### src/rtl/bubble_sort_seq.sv
// Sequential bubble sorter: loads N words, sorts them ascending (unsigned, stable)
// with one compare-swap per clock, then streams them out with a last marker.
module bubble_sort_seq #(
    parameter int N = 8,
    parameter int W = 8
) (
    input  logic         clk,
    input  logic         reset,
    input  logic         in_valid,
    output logic         in_ready,
    input  logic [W-1:0] in_data,
    output logic         out_valid,
    input  logic         out_ready,
    output logic [W-1:0] out_data,
    output logic         out_last,
    output logic         busy
);
    // Handshake: a word moves when valid && ready at a rising clk edge; ready and
    // valid are decoded from registered state only, never from the partner's signal.
    localparam int IW = (N > 1) ? $clog2(N) : 1;
    localparam logic [IW-1:0] LAST = IW'(N - 1);
    localparam logic [IW-1:0] PEN  = IW'(N - 2);

    typedef enum logic [1:0] {LOAD = 2'd0, SORT = 2'd1, DRAIN = 2'd2} state_t;

    state_t        state, state_nx;
    logic [IW-1:0] wr_idx, cmp_idx, rd_idx, cmp_nxt;
    logic          swapped;
    logic [W-1:0]  mem [N];
    logic [W-1:0]  lo_w, hi_w;
    logic          do_swap, pass_swapped;

    assign cmp_nxt      = cmp_idx + IW'(1);
    assign lo_w         = mem[cmp_idx];
    assign hi_w         = mem[cmp_nxt];
    assign do_swap      = (state == SORT) && (lo_w > hi_w);
    assign pass_swapped = swapped || do_swap;

    always_ff @(posedge clk or posedge reset) begin
        if (reset) state <= LOAD;
        else       state <= state_nx;
    end

    always_comb begin
        state_nx = state;
        case (state)
            LOAD:    if (in_valid && wr_idx == LAST) state_nx = SORT;
            SORT:    if (cmp_idx == PEN && !pass_swapped) state_nx = DRAIN;
            DRAIN:   if (out_ready && rd_idx == LAST) state_nx = LOAD;
            default: state_nx = LOAD;
        endcase
    end

    always_comb begin
        in_ready  = 1'b0;
        out_valid = 1'b0;
        out_last  = 1'b0;
        busy      = 1'b0;
        case (state)
            LOAD:  in_ready = 1'b1;
            SORT:  busy = 1'b1;
            DRAIN: begin
                out_valid = 1'b1;
                out_last  = (rd_idx == LAST);
                busy      = 1'b1;
            end
            default: ;
        endcase
    end

    assign out_data = mem[rd_idx];

    // Buffer and index counters; a clean pass (no swap anywhere) ends the sort.
    always_ff @(posedge clk or posedge reset) begin
        if (reset) begin
            wr_idx  <= '0;
            cmp_idx <= '0;
            rd_idx  <= '0;
            swapped <= 1'b0;
            for (int i = 0; i < N; i++) mem[i] <= '0;
        end else begin
            case (state)
                LOAD: if (in_valid) begin
                    mem[wr_idx] <= in_data;
                    if (wr_idx == LAST) begin
                        wr_idx  <= '0;
                        cmp_idx <= '0;
                        swapped <= 1'b0;
                    end else begin
                        wr_idx <= wr_idx + IW'(1);
                    end
                end
                SORT: begin
                    if (do_swap) begin
                        mem[cmp_idx] <= hi_w;
                        mem[cmp_nxt] <= lo_w;
                    end
                    if (cmp_idx == PEN) begin
                        cmp_idx <= '0;
                        swapped <= 1'b0;
                        if (!pass_swapped) rd_idx <= '0;
                    end else begin
                        cmp_idx <= cmp_nxt;
                        swapped <= pass_swapped;
                    end
                end
                DRAIN: if (out_ready) begin
                    rd_idx <= (rd_idx == LAST) ? '0 : rd_idx + IW'(1);
                end
                default: ;
            endcase
        end
    end
endmodule

### config.mk
export PLATFORM = asap7
export DESIGN_NAME = bubble_sort_seq
export DESIGN_NICKNAME = d
export VERILOG_FILES = /design/src/rtl/bubble_sort_seq.sv
export SDC_FILE = /design/constraint.sdc
export NUM_CORES = 1
export LEC_CHECK = 0
export ABC_AREA = 1
export BUFFER_PORTS_ARGS = -buffer_cell BUFx4_ASAP7_75t_R
export CAP_MARGIN = 15
export CORE_UTILIZATION = 32
export CORNER = TC
export DETAILED_ROUTE_END_ITERATION = 16
export HOLD_SLACK_MARGIN = 10.0
export SYNTH_ARGS = -nofsm -noshare
export SYNTH_HDL_FRONTEND = slang
export SYNTH_SLANG_ARGS = --single-unit
### constraint.sdc
# times in ps, capacitances in fF
create_clock -name clk -period 555 [get_ports clk]
set_input_delay 111 -clock clk [delete_from_list [all_inputs] [get_ports clk]]
set_output_delay 111 -clock clk [all_outputs]
set_load 3 [all_outputs]
==> flow_summary.ini, run 1 <==
[outcome]
status = finished, final reports clean

[drt]
m4WireLength_um = 515
wl_per_cell_um = 3.08
vias = 10500
routed_wl_mm = 3.85
drt-m2-wl_mm = 1.31
drc = 0
firstDrtPassIters = 4
postRouteAntennaNets = 0
viasPerCell = 8.42
m3_length_mm = 1.94
initialDrtViolationCount = 268

[final_layout]
drive_gt1_frac = 0.171
multi_input_area_um2 = 80.2
fill_cells = 1796
utilization = 0.357
diodes = 0
nNetsFinal = 1112
seqCellArea_um2 = 28.8
final_cells = 1247
synthToLayoutAreaGrowth_pct = 9.56

[grt]
grt_pass1_wl_mm = 5.48
grt_overflow = 0
grt_usage = 0.0991
grt_max_degree = 77
grt_pass1_vias = 8828

[power_and_ir_drop]
ir_drop_v = 0.00200
power_density_nw_per_um2 = 4850
p_leak_nw = 122

[sta]
setup_ws_ps = 9.69
period_share = 0.983
worst_slew_pin_slew_ps = 189
relSlewSlack = 0.409
setup_viol = 0
tns_ps = 0
hold_viol_final = 0
rsz0062_at_grt = false
drv_slew = 0
fin_worst_skew_ps = 5.60
fin_crit_ps = 545
hold_ws_ps = 80.4
fmax_mhz = 1830

[synthesis]
synthCells = 995
yosys_most_used_dff = DFFASRHQNx1
synth.avg_cell_area_um2 = 0.122
synth_async_sr_flop_share = 1.00
synth.top_cell.area_share = 0.238
ys_ff_latch = 76
synth.distinct_cells = 34
synth_top_cell_by_area = DFFASRHQNx1
yosys-top-cells-area = DFFASRHQNx1, OAI21x1, NAND2x1
yosys_warnings = 1
ys_seq_area_frac = 0.238
syn-cell-area_um2 = 121

[cts]
cts_sinks = 76
holdBufCountCts = 0
cts.htree.levels = 3
cts_buffers = 9
clkLatencyLatePin_ps = 68
clockBufferDepth = 2
cts_resized = 0
cts_root_buf = BUFx4
cts_tree = built
clkTransAtPathRegs_ps = 29

[setup_path]
worstPathRequired_ps = 605
reg2reg_from = cmp_idx[1]
endpoint = mem[56]
worstSetupPathType = flip-flop to flip-flop
worstPathArrival_ps = 595
end_kind = flip-flop
setup.worst_path.start = cmp_idx[1]
r2r_setup_slack_ps = 10
r2r_cells = 18
worstReg2RegEnd = mem[56]
critPathMaxFanout = 18
start_kind = flip-flop

[die]
rows = 71
coreArea_um2 = 373
die-area_um2 = 461
ios = 24
die_h_um = 21.5
initial_core_util = 0.325
die_x_um = 21.5

[placement]
dp_cells = 1200
dp_slack_ps = 0.787
portBuffers = 23
hpwlAfterDp_mm = 2.62
gp_congestion = 0.633

[flow_run]
maxCapViolCount = 0

[hold_path]
hp-class = primary input to flip-flop
==> cell usage in the layout (no fill, tap or decap), types with 6 or more instances in the layout <==
cell	count
AO21x1	113
OA22x2	9
NAND2x1	116
BUFx3	54
OA21x2	6
NAND2x2	17
DFFASRHQNx1	76
INVx1	94
NOR2x1	94
OAI22x1	18
AND3x1	18
BUFx6f	23
AOI22x1	64
AND2x2	20
NOR3x1	20
INVx3	6
BUFx4	32
AO32x1	59
AOI21x1	52
TIEHIx1	76
OAI21x1	108
==> metrics by stage <==
step | power, W | instance area, um^2
final | 0.000645 | 133
after global placement | 0.000541 | 128
after floorplan | 0.000462 | 125
after CTS | 0.000642 | 131
after detailed placement | 0.000542 | 128
after global routing | 0.000667 | 133
==> sequential cells by signal (all words and copies together), names as in the netlist <==
name     cells
state        2
wr_idx       3
cmp_idx      3
mem         64
swapped      1
rd_idx       3
==> critical path, stage by stage (launching register included) <==
cell and delay (ps):
DFFASRHQNx1 67, BUFx6f 32, INVx6 24, NAND2x2 43
BUFx3 41, OAI22x1 19, OAI21x1 22, NAND2x2 24
NAND2x1 26, INVx1 13, OAI21x1 14, AOI21x1 15
OAI21x1 20, AO21x2 40, BUFx6f 32, NAND2x2 13
BUFx3 29, BUFx3 24, OAI21x1 11
==> per-layer routing <==
metal | GRT usage | part of all wire
M2 | 0.226 | 0.34
M3 | 0.210 | 0.50
M4 | 0.0253 | 0.13
M5 | 0.0169 | 0.022
M6 | 0 | 0.00026
M7 | 0 | 0
==> cell type report <==
cell class                      instances  area share
Multi-Input combinational cell        738       0.604
Sequential cell                        76       0.217
Timing Repair Buffer                  100      0.0785
Inverter                               99      0.0338
Tap cell                              142      0.0312
Tie cell                               76      0.0250
Clock buffer                           10     0.00746
Clock inverter                          6     0.00362
==> report_power, final <==
part           internal (W)  total (W)  switching [W]
Clock             0.0000360   0.000103      0.0000666
Sequential         0.000125   0.000138      0.0000134
Combinational      0.000161   0.000404       0.000243
==> cell families (layout without fill, tap and decap cells) <==
| group | Yosys count | in the layout | synth area share |
|---|---|---|---|
| buffers and inverters | 180 | 215 | 0.101 |
| other | 1 | 76 | 0.000361 |
| and+or+nand+nor | 296 | 296 | 0.237 |
| xor gates and xnor gates | 11 | 11 | 0.0150 |
| DFF | 76 | 76 | 0.238 |
| AOI/OAI and AO/OA | 431 | 431 | 0.409 |
==> Yosys cell counts, drive strengths merged (20+ instances only) <==
library cell,number
AND2,20
AO21,114
AO32,59
AOI21,52
AOI22,64
BUF,81
DFFASRHQN,76
INV,99
NAND2,133
NOR2,97
NOR3,20
OAI21,108
==> how the worst min path moves through the flow <==
stage | slack [ps] | cells past startpoint | end | start
after global routing | 76 | 3 | mem[8] | in_data[0]
after global placement | 81 | 2 | mem[19] | mem[19]
after detailed placement | 81 | 2 | mem[18] | mem[18]
final | 80 | 3 | mem[9] | in_data[1]
after floorplan | 76 | 2 | mem[18] | mem[18]
after CTS | 79 | 3 | mem[45] | in_data[5]
==> repair_timing <==
action	4_1_cts	5_1_grt
endpoints found under the setup margin	13	51
setup buffers	10	21
pin swaps	2	4
Note: power is estimated with default switching activity, not from simulation.
==> inputs of run 2 (changes only) <==
Settings changed: CORE_UTILIZATION 32 to 45, TNS_END_PERCENT from default to 5.
==> run 2 against run 1 <==
Design area shrank 2.4%. Critical path type unchanged. Die area down 26%. Critical path depth shrank 2. Combinational power about the same. Largest cell class unchanged. Largest power group unchanged.
==> flow_summary.ini, run 2 (synthesis results as in run 1) <==
[outcome]
status = finished, final reports clean

[die]
coreArea_um2 = 265
initial_core_util = 0.458
ios = 24
rows = 60
die_h_um = 18.4
die_x_um = 18.4
die-area_um2 = 339

[placement]
portBuffers = 23
place_area_um2 = 127
gp_congestion = 0.608
dp_slack_ps = 21.0
hpwlAfterDp_mm = 2.59
dp_cells = 1174

[sta]
period_share = 0.989
worst_slew_pin_slew_ps = 194
drv_slew = 0
setup_viol = 0
setup_ws_ps = 6.18
fin_worst_skew_ps = 5.01
fin_crit_ps = 549
relSlewSlack = 0.394
hold_viol_final = 0
fmax_mhz = 1820
rsz0062_at_grt = true

[setup_path]
path_cells = BUFx6f, INVx3, NOR2x1, BUFx3, AOI22x1, AOI21x1, NOR2x1, NAND2x1, INVx1, NOR3x1, AOI21x1, AO21x2, BUFx6f, NAND2x2, NAND2x1, OAI21x1
worstSetupPathType = flip-flop to flip-flop
worstPathArrival_ps = 596
start_kind = flip-flop
worstPathRequired_ps = 602
cp_slowest_cell = DFFASRHQNx1
crit_family = simple AND/OR/NAND/NOR gates
critPathMaxFanout = 15
max_stage_delay_ps = 62
crit_buf_inv = 5
end_kind = flip-flop

[cts]
cts_root_buf = BUFx4
clockBufferDepth = 2
cts_sinks = 76
clkLatencyLatePin_ps = 67
cts_tree = built
cts_buffers = 9
cts.htree.levels = 3
clkTransAtPathRegs_ps = 26
holdBufCountCts = 0

[drt]
routed_wl_mm = 3.77
initialDrtViolationCount = 217
vias = 10201
firstDrtPassIters = 4
postRouteAntennaNets = 0
wl_per_cell_um = 3.15
drc = 0
viasPerCell = 8.52

[final_layout]
final_area_um2 = 130
largest_reg_flops = 64
nNetsFinal = 1084
layout_common_cells = NAND2x1, AO21x1, OAI21x1
synthToLayoutAreaGrowth_pct = 6.97
utilization = 0.489
final_common_cell = NAND2x1
regMostFlops = mem
final_cells = 1197
diodes = 0
drive_gt1_frac = 0.152

[grt]
grt_usage = 0.132
grt_overflow = 0
grt_pass1_wl_mm = 5.44
grt_max_degree = 77
grt_pass1_vias = 8642

[flow_run]
maxCapViolCount = 0

[power_and_ir_drop]
power_density_nw_per_um2 = 5110
ir_drop_v = 0.00435
p_leak_nw = 115

[hold_path]
hp-class = primary input to asynchronous set/reset pin
[run 2: timing repair]
action,CTS,global route
gates resized for setup,0,3
setup buffers,0,7
endpoints found under the setup margin,0,14
hold endpoints to repair,0,0
[run 2: worst reg2reg max path, stage delays in order, from the launching register on]
cell         delay, ps
DFFASRHQNx1         62
BUFx6f              31
INVx3               33
NOR2x1              60
BUFx3               46
AOI22x1             16
AOI21x1             16
NOR2x1              24
NAND2x1             27
INVx1               16
NOR3x1              17
AOI21x1             15
AO21x2              42
BUFx6f              35
NAND2x2             52
NAND2x1             28
OAI21x1             11
[run 2: worst paths after layout]
| check | start | endpoint | slack, ps | cells after the start |
|---|---|---|---|---|
| setup reg to reg | cmp_idx[0] | mem[37] | 6 | 16 |
| hold / removal | reset | mem[50] | 81 | 3 |
| max in group asynchronous | reset | mem[53] | 417 | 3 |
| setup / recovery | cmp_idx[0] | mem[37] | 6 | 16 |
| hold reg to reg | mem[21] | mem[21] | 82 | 2 |
| min in group clk | mem[21] | mem[21] | 82 | 2 |
[run 2: layer usage]
| layer | routed length, um | GRT usage | vias to the layer above |
|---|---|---|---|
| M7 | 0 | 0 | - |
| M6 | 0 | 0 | 0 |
| M5 | 45 | 0.0187 | 0 |
| M4 | 509 | 0.0352 | 56 |
| M3 | 1840 | 0.268 | 889 |
| M2 | 1370 | 0.322 | 5692 |
| M1 | - | - | 3564 |
[run 2: cell type report]
type                            count  area [um^2]
Fill cell                        1531          135
Multi-Input combinational cell    738         80.3
Sequential cell                    76         28.8
Timing Repair Buffer               72         7.45
Inverter                           99         4.51
Tap cell                          120         3.50
Tie cell                           76         3.32
Clock buffer                       14         1.65
Clock inverter                      2        0.175
[run 2: stage by stage]
stage	total power [W]	TNS (ps)	hold slack [ps]
after CTS	0.000662	0	80.8
after floorplan	0.000462	0	76.4
after global routing	0.000686	-3.46	79.6
after global placement	0.000544	0	83.0
final	0.000663	0	80.9
after detailed placement	0.000546	0	82.2
[run 2: power by group]
| part | internal [W] | switching (W) | leakage (nW) |
|---|---|---|---|
| sequential | 0.000125 | 0.0000171 | 12.2 |
| combinational | 0.000161 | 0.000241 | 100 |
| clock | 0.0000556 | 0.0000638 | 2.27 |
| total | 0.000341 | 0.000322 | 115 |
==> inputs of run 3 (changes only) <==
Settings changed: RECOVER_POWER from default to 50.
==> run 3 against run 2 <==
The flow now finishes with violations (slew limit). Largest power group unchanged. Sequential share of layout area about the same. Hold slack better by 1.4 ps. Die area unchanged. Largest cell class unchanged. Clock power about the same. Maximum frequency about the same. Combinational power about the same.
==> flow_summary.ini, run 3 (synthesis results as in run 1) <==
[die]
die_x_um = 18.4
die_h_um = 18.4
die-area_um2 = 339
coreArea_um2 = 265
ios = 24
rows = 60
initial_core_util = 0.458

[final_layout]
synthToLayoutAreaGrowth_pct = 6.90
utilization = 0.489
fill_cells = 1530
drive_gt1_frac = 0.151
seqCellArea_um2 = 28.8
multi_input_area_um2 = 80.3
layout_common_cells = NAND2x1, AO21x1, OAI21x1
diodes = 0
final_cells = 1197
final_common_cell = NAND2x1
nNetsFinal = 1084
regMostFlops = mem
largest_reg_flops = 64

[sta]
hold_viol_final = 0
fmax_mhz = 1820
relSlewSlack = -0.190
fin_worst_skew_ps = 5.01
setup_ws_ps = 6.17
period_share = 0.989
drv_slew = 77
tns_ps = 0
worst_slew_pin_slew_ps = 381
fin_crit_ps = 549
rsz0062_at_grt = true
setup_viol = 0

[drt]
wl_per_cell_um = 3.15
postRouteAntennaNets = 0
drc = 0
firstDrtPassIters = 4
initialDrtViolationCount = 217
viasPerCell = 8.53
routed_wl_mm = 3.77
vias = 10206

[grt]
grt_pass1_wl_mm = 5.44
grt_max_degree = 77
grt_usage = 0.132
grt_overflow = 0
grt_pass1_vias = 8642

[cts]
clockBufferDepth = 2
clkLatencyLatePin_ps = 67
holdBufCountCts = 0
cts.htree.levels = 3
cts_tree = built
clkTransAtPathRegs_ps = 26
cts_sinks = 76
cts_buffers = 9
cts_root_buf = BUFx4

[power_and_ir_drop]
p_leak_nw = 115
power_density_nw_per_um2 = 5110
p_int_w = 0.000341
pwr-share-clk = 0.180
combPwrFrac = 0.606
pwr-share-seq = 0.214
p_sw_w = 0.000322
ir_drop_v = 0.00435
swShare = 0.486

[setup_path]
reg2reg_from = cmp_idx[0]
setup.worst_path.start = cmp_idx[0]
endpoint = mem[37]
critPathMaxFanout = 15
r2r_setup_slack_ps = 6
worstPathArrival_ps = 596
start_kind = flip-flop
r2r_cells = 16
worstReg2RegEnd = mem[37]
worstPathRequired_ps = 602
end_kind = flip-flop
worstSetupPathType = flip-flop to flip-flop

[placement]
hpwlAfterDp_mm = 2.59
dp_cells = 1174
gp_congestion = 0.608
portBuffers = 23
dp_slack_ps = 21.0

[outcome]
violations = slew limit
status = complete, but fails checks

[hold_path]
hp-class = flip-flop to flip-flop

[flow_run]
maxCapViolCount = 0
[run 3: worst max-delay path, cell delays in order (launching register included)]
cell and delay [ps]:
DFFASRHQNx1 62, BUFx6f 31, INVx3 28, NOR2x1 59, BUFx3 46, AOI22x1 14
AOI21x1 16, NOR2x1 24, NAND2x1 26, INVx1 16, NOR3x1 17, AOI21x1 15
AO21x2 42, BUFx6f 33, NAND2x2 50, NAND2x1 22, OAI21x1 11
[run 3: layer usage]
metal  vias to the layer above  wire length [um]  global-route usage
M4                          56               512              0.0352
M6                           0                 0                   0
M7                           -                 0                   0
M1                        3564                 -                   -
M3                         895              1840               0.268
M2                        5691              1370               0.322
M5                           0                45              0.0187
[run 3: repair_timing]
item,CTS,global route
setup buffers,0,7
endpoints found under the hold margin,0,0
setup endpoints to repair,0,14
resized for setup,0,3
[run 3: cell type report]
| cell class | instances | share of cell area |
|---|---|---|
| Clock inverter | 2 | 0.00135 |
| Inverter | 99 | 0.0346 |
| Sequential cell | 76 | 0.222 |
| Timing Repair Buffer | 72 | 0.0569 |
| Multi-Input combinational cell | 738 | 0.620 |
| Tie cell | 76 | 0.0256 |
| Tap cell | 120 | 0.0270 |
| Clock buffer | 14 | 0.0127 |
[run 3: worst min path at each step]
stage	from	end	slack, ps	cells past startpoint
floorplan	mem[18]	mem[18]	76	2
global placement	mem[21]	mem[21]	83	2
detailed placement	mem[21]	mem[21]	82	2
CTS	in_data[2]	mem[2]	81	3
global route	in_data[3]	mem[43]	80	3
finish	mem[21]	mem[21]	82	2
[run 3: metrics by stage]
stage	total power, W	hold slack, ps	area (um^2)
after floorplan	0.000462	76.4	125
after global placement	0.000544	83.0	127
after detailed placement	0.000546	82.2	127
after CTS	0.000662	80.8	129
after global routing	0.000686	79.6	130
final	0.000663	82.4	130
[run 3: power groups by stage]
stage / logic (W) / clock network (W) / registers, W
4_1_cts: 0.000400 / 0.000120 / 0.000142
2_1_floorplan: 0.000323 / 0 / 0.000139
6_report: 0.000402 / 0.000119 / 0.000142
3_3_place_gp: 0.000398 / 0 / 0.000146
5_1_grt: 0.000418 / 0.000124 / 0.000143
3_5_place_dp: 0.000399 / 0 / 0.000146
